==> src/rtl/dav_l1a_match_pkg.sv <==
// dav_l1a_match_pkg: shared defaults and helpers for the DAV/L1A matcher
package dav_l1a_match_pkg;
    localparam int N_SRC_D = 5;
    localparam int LAT_D = 24;
    localparam int WIN_D = 16;
    localparam int MCW = 16;
    typedef logic [MCW-1:0] mcnt_t;
    function automatic mcnt_t sat_inc(input mcnt_t v);
        return &v ? v : v + 1'b1;
    endfunction
endpackage

==> src/rtl/dav_l1a_match_fifo.sv <==
// dav_l1a_match_fifo: DEPTH x TSW timestamp FIFO holding outstanding L1As
module dav_l1a_match_fifo #(
    parameter int DEPTH = 8,
    parameter int TSW = 12
) (
    input  logic           C,
    input  logic           RST,
    input  logic           push,
    input  logic           pop,
    input  logic [TSW-1:0] din,
    output logic [TSW-1:0] head,
    output logic           empty,
    output logic           full
);
    localparam int AW = $clog2(DEPTH);
    logic [TSW-1:0] mem [DEPTH];
    logic [AW:0] wp, rp;
    assign empty = wp == rp;
    assign full = (wp[AW] != rp[AW]) && (wp[AW-1:0] == rp[AW-1:0]);
    assign head = mem[rp[AW-1:0]];
    always_ff @(posedge C) begin
        if (push && !full) mem[wp[AW-1:0]] <= din;
    end
    always_ff @(posedge C) begin
        if (RST) begin
            wp <= '0;
            rp <= '0;
        end else begin
            if (push && !full) wp <= wp + 1'b1;
            if (pop && !empty) rp <= rp + 1'b1;
        end
    end
endmodule

==> src/rtl/dav_l1a_match.sv <==
// dav_l1a_match: matches enabled DAV rises against L1A windows and reports
// per-L1A present/missing sources, spurious DAVs and a saturating miss count
module dav_l1a_match
    import dav_l1a_match_pkg::*;
#(
    parameter int N_SRC = N_SRC_D,
    parameter int DEPTH = 8,
    parameter int TSW = 12,
    parameter int LAT = LAT_D,
    parameter int WIN = WIN_D,
    parameter int CRW = 3
) (
    input  logic             C,
    input  logic             RST,
    input  logic             L1A,
    input  logic [N_SRC-1:0] DAV,
    input  logic [N_SRC-1:0] DAV_EN,
    output logic             RSLT_VLD,
    output logic [N_SRC-1:0] RSLT_DAV,
    output logic [N_SRC-1:0] RSLT_MISS,
    output logic [N_SRC-1:0] SPUR,
    output logic             OVFL,
    output logic [MCW-1:0]   MISS_CNT
);
    localparam logic [TSW-1:0] AGE = TSW'(LAT + WIN);
    localparam logic [CRW-1:0] MAXC = {CRW{1'b1}};
    logic [TSW-1:0] ts, head_ts;
    logic [N_SRC-1:0] dav_q, rise, hit, spur_n;
    logic [CRW-1:0] credit [N_SRC];
    logic [CRW-1:0] crd_n [N_SRC];
    logic empty, full, exp_now;
    assign rise = DAV & ~dav_q & DAV_EN;
    assign exp_now = !empty && (ts - head_ts) == AGE;
    dav_l1a_match_fifo #(.DEPTH(DEPTH), .TSW(TSW)) u_fifo (
        .C(C),
        .RST(RST),
        .push(L1A),
        .pop(exp_now),
        .din(ts),
        .head(head_ts),
        .empty(empty),
        .full(full)
    );
    // A rise during expiry belongs to the expiring L1A, so it neither adds credit nor flags spurious
    always_comb begin
        hit = '0;
        spur_n = '0;
        crd_n = credit;
        for (int i = 0; i < N_SRC; i++) begin
            hit[i] = DAV_EN[i] & ((credit[i] != '0) | rise[i]);
            spur_n[i] = rise[i] & ~exp_now & (empty | (credit[i] == MAXC));
            crd_n[i] = !DAV_EN[i] ? '0
                     : exp_now ? credit[i] - CRW'(credit[i] != '0)
                     : (rise[i] && !empty && credit[i] != MAXC) ? credit[i] + 1'b1
                     : credit[i];
        end
    end
    always_ff @(posedge C) begin
        if (RST) begin
            ts <= '0;
            dav_q <= '0;
            for (int i = 0; i < N_SRC; i++) credit[i] <= '0;
            RSLT_VLD <= 1'b0;
            RSLT_DAV <= '0;
            RSLT_MISS <= '0;
            SPUR <= '0;
            OVFL <= 1'b0;
            MISS_CNT <= '0;
        end else begin
            ts <= ts + 1'b1;
            dav_q <= DAV;
            credit <= crd_n;
            RSLT_VLD <= exp_now;
            RSLT_DAV <= exp_now ? hit : '0;
            RSLT_MISS <= exp_now ? DAV_EN & ~hit : '0;
            SPUR <= spur_n;
            if (L1A && full) OVFL <= 1'b1;
            if (exp_now && |(DAV_EN & ~hit)) MISS_CNT <= sat_inc(MISS_CNT);
        end
    end
endmodule

==> config.mk <==
export PLATFORM = ihp-sg13g2
export DESIGN_NAME = dav_l1a_match
export DESIGN_NICKNAME = d
export VERILOG_FILES = /design/src/rtl/dav_l1a_match_pkg.sv /design/src/rtl/dav_l1a_match_fifo.sv /design/src/rtl/dav_l1a_match.sv
export SDC_FILE = /design/constraint.sdc
export NUM_CORES = 1
export LEC_CHECK = 0
export ABC_CLOCK_PERIOD_IN_PS = 2500
export BUFFER_PORTS_ARGS = -buffer_cell sg13g2_buf_2
export CAP_MARGIN = 10
export CORE_MARGIN = 20
export CORE_UTILIZATION = 55
export CTS_CLUSTER_DIAMETER = 40
export DETAILED_ROUTE_END_ITERATION = 8
export PLACE_DENSITY = 0.81
export SYNTH_ARGS = -nofsm -noshare
export SYNTH_HDL_FRONTEND = slang
export SYNTH_SLANG_ARGS = --single-unit
==> constraint.sdc <==
create_clock -name C -period 2.5 [get_ports C]
set_input_delay 0.5 -clock C [delete_from_list [all_inputs] [get_ports C]]
set_output_delay 0.5 -clock C [all_outputs]
set_load 0.01 [all_outputs]
; ---- Yosys cells after proc, flatten, opt, wreduce, memory -nomap -nowiden
; Memory sizes are Yosys's and may differ from the RTL's. A register that Yosys moved wholly into a read port is not among the register bits.
; Cells that the tools add are included.
[classes]
addsub = 15
n_mul = 0
div = 0
magnitude_cmp = 0
n_eq_ne = 14
n_shift = 0
n_mux = 14
bitwise = 37
n_reduce_logical = 37
[op_table]
columns = op, count
row1 = 2-to-1 mux 3 bit, 12
row2 = "adder 16 x 1 -> 16 bit, second input constant", 1
row3 = logical AND 1 bit, 16
row4 = AND reduction 16 bit, 1
row5 = "adder 3 x 1 -> 3 bit, second input constant", 5
row6 = AND 1 bit, 15
row7 = AND 5 bit, 3
row8 = "equality test 3 bit, second input constant", 5
row9 = "inequality test 3 bit, second input constant", 5
row10 = nonzero test 3 bit, 5
row11 = subtractor 3 x 1 -> 3 bit, 5
row12 = "adder 12 x 1 -> 12 bit, second input constant", 1
row13 = "equality test 12 x 6 -> 1 bit, second input constant", 1
row14 = OR reduction 2 bit, 6
row15 = subtractor 12 bit, 1
row16 = inverter 5 bit, 2
row17 = bitwise OR 1 bit, 10
row18 = nonzero test 2 bit, 5
row19 = "adder 4 x 1 -> 4 bit, second input constant", 2
row20 = inverter 1 bit, 7
row21 = OR reduction 5 bit, 1
row22 = equality test 4 bit, 1
row23 = equality test 3 bit, 1
row24 = logical NOT 1 bit, 2
row25 = other kinds (3), 4
[totals]
ff_bits = 73
latch_bits = 0
ram_bits = 96
romBits = 0
in_bits = 13
out_inout_bits = 33
elab_cells = 133
n_memories = 1
[mem_list]
columns = name, depth, word_bits, read_ports, rd_ports_with_merged_regs, wr, line_no
row1 = u_fifo.mem, 8, 12, 1, 1, 1, dav_l1a_match_fifo.sv:16  ; logic [TSW-1:0] mem [DEPTH];

; ---- Logic depth before layout (Yosys ltp)
; Gate-level depths: netlist (run 1).
[logic_depth]
word_depth = 10
mapped_depth = 15
depth_no_buf = 9

; ---- Modules after synthesis
; Synthesis (run 1) repeated with hierarchy kept, for this count alone.
[unflattened]
cells_unflattened = 768
area_unflattened_um2 = 16236.9
[modules_own_cells]
columns = module, instances, cells_per_inst, area_per_inst_um2
row1 = dav_l1a_match_fifo, 1, 329, 9324.2
row2 = dav_l1a_match, 1, 439, 6912.7

; ---- Worst setup path after synthesis (run 1)
; OpenSTA, ideal clock, no wires.
[synth_timing]
path_type = register to register
from = register with a tool-made name
to = register MISS_CNT[11]
setup_time_ns = 0.127
t_arrival_ns = 1.979
required_ns = 2.373
slack_ns = 0.394
path_stages_with_launch = 15
period_less_slack_ns = 2.106
path_cell_list = dfrbpq_1 > buf_16 > buf_8 > mux2_1 > mux4_1 > a22oi_1 > o21ai_1 > a221oi_1 > mux2_1 > buf_4 > or4_1 > buf_8 > buf_16 > or3_1 > a21oi_2
[synth_rtl]
columns = item, line_no
row1 = "end signal, assigned", dav_l1a_match.sv:78  ; if (exp_now && |(DAV_EN & ~hit)) MISS_CNT <= sat_inc(MISS_CNT);
row2 = "end, declared", dav_l1a_match.sv:23  ; output logic [MCW-1:0] MISS_CNT

==> flow_metrics.tcl, run 1 <==
set metrics [dict create \
    status "finished with violations" \
    violations "fanout limit" \
    die_area_sq_um 45000 \
    hold_violations 0 \
    synth_compound_area_share_pct 8.48 \
    combPwrFrac_pct 3.8 \
    layout-drive-gt1-share_pct 11.5 \
    area_growth_pct 18.4 \
    max_freq_mhz 424 \
    io_pins 46 \
    busiest_layer "Metal2" \
    htreeDepth 5 \
    ff_latch_area_sq_um 8430 \
    tightest_slew_ps 373 \
    grt.metal3_usage_pct 12.7 \
    p_clk_share_pct 40.6 \
    nFillCells 1293 \
    start_util_pct 57.0 \
    clock_skew_ps 7.31 \
    r2r-end "u_fifo.rp[2]" \
    dpl.hpwl_mm 19.5 \
    synth-seq-area-share_pct 51.7 \
    metal2_usage_pct 20.3 \
    slew_viol_final 0 \
    syn-cell-area_sq_um 16300 \
    grt_usage_pct 8.05 \
    routed_wl_mm 26.9 \
    hold_path_class "flip-flop to flip-flop" \
    path_buf_inv 3 \
    synth_cell_type_count 39 \
    nNetsFinal 1113 \
    grt_use_metal4_pct 0.0296 \
    crit_slowest_cell "dfrbpq_2" \
    antenna_found_initial 0 \
    synthCells 844 \
    cts-root-buf "buf_8" \
    drtAntennaViolNets 0 \
    synth_area_leaders "dfrbpq_1 52%, mux2_1 12%, mux4_1 4.2%" \
    worstPathArrival_ps 2600 \
    p_leak_nw 709 \
    worstRegToRegCells 12 \
    gp_congestion 0.501 \
    die_x_microns 212 \
    finalSetupTns_ps 0 \
    hp-start "u_fifo.mem[5][2]" \
    syn_avg_cell_area_sq_um 19.3 \
    setup-violations-final 0 \
    drc 0 \
    fin_crit_sh_pct 94.4 \
    clk_path_buf_depth 3 \
    startpoint_type "flip-flop" \
    grt_first_pass_wirelength_mm 42.5 \
    grt_max_degree 17 \
    slowest_delay_ps 260 \
    clkTransAtPathRegs_ps 30 \
    cts_sinks 172 \
    synth_xor_area_share_pct 2.14 \
    max_cap_violations 0 \
    worstSkewPairLatency_ps 370 \
    rsz0062_at_grt "no" \
    dr.first_iter.drc_count 285 \
    portBuffers 45 \
    synth_warnings 1 \
    power_density_nw_per_um2 360 \
    cpMostUsedCell "mux2_1" \
    cts_inserted_buffers 49 \
    whs_path_depth 2 \
    synth.top_cell.area_share_pct 51.7 \
    netSwitchingFraction_pct 15.7 \
    irDropWorstVdd_mv 7.06 \
    diodes 0 \
    core_area_sq_um 28600 \
    num_rows 44 \
    synth_comb_area_leader "multiplexers" \
    crit_chain "buf_8 -> buf_8 -> mux4_1 -> mux2_1 -> nand2b_1 -> and4_1 -> mux2_1 -> or4_1 -> buf_1 -> or3_1 -> nor3_1 -> mux2_1" \
    setup_slack_ps 141 \
    drtPass1Iterations 4 \
    die_h_microns 212 \
    yosysTopAreaCell "dfrbpq_1" \
    tap_cells 0 \
    hold_end "u_fifo.mem[5][2]" \
    grt_pass1_vias 6618 \
    vias_per_cell 5.80 \
    cts_tree "done" \
    cp_max_fo 8 \
    internal_power_mw 5.84 \
    slew_headroom_pct 85.1 \
    drv_fanout 1 \
    required_ps 2740 \
    gr-total-overflow 0 \
    timing_worst_setup_path_type "flip-flop to flip-flop" \
    seqPwrFrac_pct 55.6 \
    worstSetupEndpointType "flip-flop" \
    via_count 6433 \
    reg2reg_slack_ps 140 \
    wire_per_inst_microns 24.3 \
    ys_seq_elements 172 \
    yosys.area_share.simple_pct 15.1 \
    cpLargestDelayFamily "simple AND/OR/NAND/NOR gates" \
    multi_input_area_sq_um 6780 \
    dpl_worst_slack_ps 70.0 \
    min_period_ps 2360 \
    muxShareOfSynthArea_pct 15.9 \
    power.switching_mw 1.09 \
]
==> flip-flops by register name (all words and copies together) (netlist names), named ones only <==
register and flops:
SPUR 5, RSLT_DAV 5, u_fifo.rp 4, ts 12, RSLT_MISS 5, RSLT_VLD 1
OVFL 1, MISS_CNT 16, u_fifo.mem 96, dav_q 5, u_fifo.wp 4, credit 15
==> worst max path at each step <==
stage	from	endpoint	slack, ps	depth (start not counted)
detailed placement	flip-flop	credit[14]	70	14
global placement	flip-flop	flip-flop	80	12
CTS	flip-flop	u_fifo.rp[2]	30	12
floorplan	flip-flop	MISS_CNT[11]	390	14
finish	flip-flop	u_fifo.rp[2]	140	12
global route	flip-flop	u_fifo.rp[2]	5	12
==> power groups by stage <==
stage	clock network (mW)	logic, mW	registers, mW
2_1_floorplan	0	0.207	3.87
3_3_place_gp	0	0.245	3.89
3_5_place_dp	0	0.252	3.89
4_1_cts	2.83	0.254	3.86
5_1_grt	2.96	0.293	3.86
6_report	2.82	0.262	3.86
==> cell type report <==
class | count | area share [%]
clock buffers | 49 | 7.80
clock inverters | 12 | 0.339
inverters | 32 | 0.903
multi-input cells | 558 | 35.1
flip-flops and latches | 172 | 43.7
tie cells | 172 | 6.47
repair buffers | 115 | 5.62
==> cells in the mapped netlist (all sizes together) <==
master and number:
a21o 7, a21oi 45, a221oi 9, a22oi 9
and2 16, and3 6, and4 7, buf 81
dfrbpq 172, inv 32, mux2 105, mux4 18
nand2 72, nand2b 14, nand3 19, nand3b 4
nand4 6, nor2 54, nor2b 18, nor3 21
nor4 7, o21ai 68, or2 12, or3 14
or4 3, tiehi 1, xnor2 15, xor2 9
==> cell usage in the layout, fill, tap and decap left out, types with 38 or more instances in the layout <==
cell and instances:
inv_1 44, mux2_1 104, buf_8 39, dfrbpq_1 169
nand2_1 71, buf_2 50, tiehi 172, nor2_1 53
buf_1 55, a21oi_1 38, o21ai_1 68
==> layer usage <==
layer   up-vias  wire, microns
Metal1     3419              -
Metal3      161          11500
Metal2     2847          14500
Metal4        6            934
Metal5        -             24
==> worst reg2reg max path: cells and delay by family, from the launching register on <==
family	cells	stage delay [ps]
and+or+nand+nor	5	880
muxes	4	730
buffers and inverters	3	360
DFF	1	260
==> timing repair <==
item | in CTS | in global routing
setup buffers | 0 | 3
endpoints found under the setup margin | 0 | 35
hold buffers | 0 | 0
hold endpoints to repair | 0 | 0
gates resized for setup | 0 | 3
==> stage by stage <==
step / instances / hold slack [ps] / utilization [%] / area (sq um) / total power, mW
6_report: 1110 / 283 / 67.5 / 19300 / 6.93
5_1_grt: 1110 / 262 / 67.5 / 19300 / 7.11
4_1_cts: 1107 / 275 / 67.4 / 19300 / 6.94
3_5_place_dp: 1046 / 278 / 61.9 / 17700 / 4.14
3_3_place_gp: 1046 / 272 / 61.9 / 17700 / 4.13
2_1_floorplan: 1015 / 262 / - / 17500 / 4.08
==> kinds of logic (layout without fill, tap and decap cells) <==
kind of cell | Yosys count | in the layout
other | 1 | 172
AND/OR/NAND/NOR | 273 | 273
multiplexers | 123 | 123
buffers and inverters | 113 | 208
XOR/XNOR | 24 | 24
AO/OA/AOI/OAI | 138 | 138
flip-flops | 172 | 172
(Power assumes the default switching activity.)
==> inputs of run 2 (changes only) <==
- CORE_MARGIN: 20 -> 22
==> flow_metrics.tcl, run 2 (synthesized netlist as in run 1, its figures left out) <==
set metrics [dict create \
    tightest_slew_ps 299 \
    antenna_found_initial 0 \
    startpoint_type "flip-flop" \
    hold_violations 0 \
    fin_crit_sh_pct 96.0 \
    whs_path_depth 2 \
    final_cells 1103 \
    drtPass1Iterations 4 \
    crit_chain "buf_2 -> mux4_1 -> mux2_1 -> nor2_1 -> nor4_1 -> a221oi_1 -> buf_2 -> mux2_1 -> or4_2 -> buf_1 -> nor3_2 -> mux2_1" \
    via_count 6599 \
    timing_worst_setup_path_type "flip-flop to flip-flop" \
    slowest_delay_ps 350 \
    die_h_microns 216 \
    clkTransAtPathRegs_ps 30 \
    slew_viol_final 0 \
    grt_max_degree 17 \
    start_util_pct 55.7 \
    portBuffers 45 \
    reg2reg_slack_ps 100 \
    drtAntennaViolNets 0 \
    nNetsFinal 1106 \
    cts_sinks 172 \
    worstSkewPairLatency_ps 380 \
    hp-start "RST" \
    min_period_ps 2400 \
    status "finished with violations" \
    routed_wl_mm 27.3 \
    dpl.hpwl_mm 19.9 \
    clk_path_buf_depth 3 \
    p_leak_nw 750 \
    drv_fanout 1 \
    die_area_sq_um 46700 \
    r2r-end "MISS_CNT[7]" \
    setup_slack_ps 101 \
    dpl.cell_count 1040 \
    required_ps 2760 \
    final_cell_mix "172 x dfrbpq_1, 172 x tiehi, 104 x mux2_1, 71 x nand2_1, 68 x o21ai_1" \
    grt_usage_pct 7.79 \
    area_growth_pct 17.5 \
    tap_cells 0 \
    worstRegToRegCells 12 \
    cts-root-buf "buf_8" \
    grt_pass1_vias 6530 \
    wire_per_inst_microns 24.7 \
    gr-total-overflow 0 \
    hold_path_class "input port to flip-flop" \
    crit_slowest_cell "or4_2" \
    diodes 0 \
    cts_inserted_buffers 49 \
    vias_per_cell 5.98 \
    htreeDepth 5 \
    worstPathArrival_ps 2660 \
    max_cap_violations 0 \
    layout-drive-gt1-share_pct 11.4 \
    gp_congestion 0.507 \
    setup-violations-final 0 \
    dr.first_iter.drc_count 325 \
    die_x_microns 216 \
    grt_first_pass_wirelength_mm 42.8 \
    worstSetupEndpointType "flip-flop" \
    irDropWorstVdd_mv 4.84 \
    core_area_sq_um 29200 \
    max_freq_mhz 417 \
    power_density_nw_per_um2 362 \
    largest_reg_flops 96 \
    clock_skew_ps 6.52 \
    cpMostUsedCell "mux2_1" \
    cp_max_fo 8 \
    io_pins 46 \
    slew_headroom_pct 88.1 \
    hold_end "MISS_CNT[8]" \
    drc 0 \
    violations "fanout limit" \
    finalSetupTns_ps 0 \
    hold_slack_ps 273 \
    dpl_worst_slack_ps 21.4 \
    num_rows 45 \
    p_total_mw 6.93 \
    cts_tree "done" \
]
run 2: power by group:
part | switching (mW) | internal, mW | total, mW
Clock | 0.886 | 1.91 | 2.80
Combinational | 0.163 | 0.107 | 0.270
Sequential | 0.0324 | 3.83 | 3.86
run 2: per-stage QoR:
step / utilization, % / cell area (sq um)
after floorplan: - / 17500
after global placement: 60.0 / 17500
after detailed placement: 60.0 / 17500
after CTS: 65.4 / 19100
after global routing: 65.5 / 19100
final: 65.5 / 19100
run 2: how the worst max path moves through the flow:
stage                               to  slack (ps)  cells past startpoint      start
after floorplan           MISS_CNT[11]         390                     14  flip-flop
after global placement     MISS_CNT[7]          30                     11  flip-flop
after detailed placement   MISS_CNT[7]          20                     11  flip-flop
after CTS                  MISS_CNT[7]          20                     11  flip-flop
after global routing       MISS_CNT[7]         -20                     13  flip-flop
final                      MISS_CNT[7]         100                     12  flip-flop
run 2: metal layers:
layer   GRT usage (%)  routed length, microns  up-vias
Metal5              0                       5        -
Metal4         0.0376                    1050        2
Metal3           12.0                   11800      192
Metal2           20.0                   14400     2997
Metal1              -                       -     3408
run 2: what timing repair did:
item	4_1_cts	5_1_grt
resized for setup	0	3
setup buffers	0	2
endpoints found under the setup margin	0	42
hold buffers	0	0
run 2: area by class of cell:
cell class                 instances  area (sq um)
clock buffer                      49          1500
clock inverter                    12          65.3
fill                            1384         10100
inverter                          32           174
multi-input combinational        558          6780
sequential                       172          8430
tie                              172          1250
timing repair buffer             108           940
run 2: worst max-delay path: cells and delay by family, from the launching register on:
| kind | cells | cell delay [ps] |
|---|---|---|
| buffers and inverters | 3 | 480 |
| AO/OA/AOI/OAI | 1 | 140 |
| multiplexers | 4 | 790 |
| AND/OR/NAND/NOR | 4 | 680 |
| flip-flops | 1 | 190 |
==> inputs of run 3 (changes only) <==
- ABC_CLOCK_PERIOD_IN_PS: 2500 -> 2200
- PLACE_DENSITY: 0.81 -> 0.84
- clock period: 2.5 -> 2.2 ns (I/O delays scaled with it)
==> flow_metrics.tcl, run 3 (synthesized netlist as in run 1, its figures left out) <==
set metrics [dict create \
    status "finished with violations" \
    violations "fanout limit, setup timing" \
    fin_crit_sh_pct 102 \
    hold_slack_ps 222 \
    metal2_usage_pct 20.3 \
    clock_skew_ps 8.82 \
    hp-start "DAV[2]" \
    routed_wl_mm 28.3 \
    rsz0062_at_grt "yes" \
    power_density_nw_per_um2 396 \
    diodes 0 \
    grt_pass1_vias 6867 \
    htreeDepth 5 \
    hold_violations 0 \
    tap_cells 0 \
    drtPass1Iterations 4 \
    layout-drive-gt1-share_pct 15.4 \
    core_area_sq_um 29200 \
    final_cell_area_sq_um 19900 \
    worstSkewPairLatency_ps 380 \
    grt.metal3_usage_pct 12.2 \
    layout_commonest_cell "tiehi" \
    final_cell_mix "172 x tiehi, 171 x dfrbpq_1, 104 x mux2_1, 71 x nand2_1, 69 x buf_2" \
    nNetsFinal 1147 \
    tightest_slew_ps 311 \
    dpl.hpwl_mm 20.4 \
    largest_reg_flops 96 \
    setup_slack_ps -39.6 \
    clkTransAtPathRegs_ps 30 \
    startpoint_type "flip-flop" \
    final_core_util_pct 68.2 \
    dpl_worst_slack_ps -92.1 \
    drc 0 \
    wire_per_inst_microns 24.7 \
    min_period_ps 2240 \
    vias_per_cell 5.78 \
    grt_use_metal4_pct 0.132 \
    antenna_found_initial 0 \
    gp_congestion 0.512 \
    area_growth_pct 22.4 \
    worstPathArrival_ps 2470 \
    clk_path_buf_depth 3 \
    via_count 6615 \
    busiest_layer "Metal2" \
    cts_inserted_buffers 49 \
    required_ps 2430 \
    portBuffers 45 \
    nFillCells 1269 \
    io_pins 46 \
    grt_first_pass_wirelength_mm 43.9 \
    cp_max_fo 8 \
    p_leak_nw 731 \
    worstSetupEndpointType "flip-flop" \
    grt_max_degree 17 \
    die_h_microns 216 \
    max_cap_violations 0 \
    irDropWorstVdd_mv 7.43 \
    cts-root-buf "buf_8" \
    start_util_pct 55.7 \
    cts_sinks 172 \
    gr-total-overflow 0 \
    cts_tree "done" \
    drv_fanout 1 \
    num_rows 45 \
    ctsHoldBuffers 0 \
    drtAntennaViolNets 0 \
    p_total_mw 7.90 \
    grt_usage_pct 7.92 \
    dr.first_iter.drc_count 333 \
    die_x_microns 216 \
    max_freq_mhz 447 \
    slew_viol_final 0 \
    setup-violations-final 11 \
    timing_worst_setup_path_type "flip-flop to flip-flop" \
    die_area_sq_um 46700 \
    hold_path_class "input port to flip-flop" \
    placed_area_sq_um 17900 \
    slew_headroom_pct 87.6 \
]
==> run 3: final cells by class <==
class                           count  area (sq um)  share of cell area [%]
Tie cell                          172          1250                    6.26
Clock inverter                     12          65.3                   0.328
Multi-Input combinational cell    558          6920                    34.7
Timing Repair Buffer              149          1590                    8.00
Clock buffer                       49          1500                    7.55
Inverter                           32           174                   0.874
Sequential cell                   172          8430                    42.3
==> run 3: path summary, 6_finish.rpt <==
| check | endpoint | slack [ps] | depth (start not counted) |
|---|---|---|---|
| worst max-delay path | credit[6] | -40 | 14 |
| worst min-delay path | dav_q[2] | 220 | 2 |
| worst max register to register | credit[6] | -40 | 14 |
| worst min register to register | u_fifo.mem[5][9] | 280 | 2 |
==> run 3: worst max-delay path: stages (launching register included) <==
cell,delay [ps]
dfrbpq_2,200
buf_8,100
buf_16,80
mux2_1,150
mux4_1,240
nand3_1,110
a21oi_2,70
a221oi_1,230
mux2_1,230
buf_2,100
or3_1,190
buf_8,120
buf_8,80
a21o_1,100
a221oi_1,90
==> run 3: routing by layer <==
metal,share of wire [%],wire length [microns]
Metal4,3.1,865
Metal3,42,12000
Metal2,55,15400
Metal5,0.13,37
==> run 3: what timing repair did <==
action | CTS | global route
resized for setup | 7 | 44
setup buffers | 4 | 16
hold endpoints to repair | 0 | 0
endpoints found under the setup margin | 42 | 54
pin swaps | 4 | 39
==> run 3: power breakdown <==
| part | internal, mW | switching [mW] |
|---|---|---|
| clock network | 2.17 | 1.02 |
| logic | 0.130 | 0.195 |
| registers | 4.35 | 0.0317 |
| total | 6.65 | 1.25 |
==> run 3: metrics by stage <==
stage	std cells	TNS (ps)
after global placement	1063	-83.6
after floorplan	1015	0
after detailed placement	1063	-1260
final	1144	-175
after global routing	1144	-5140
after CTS	1128	0
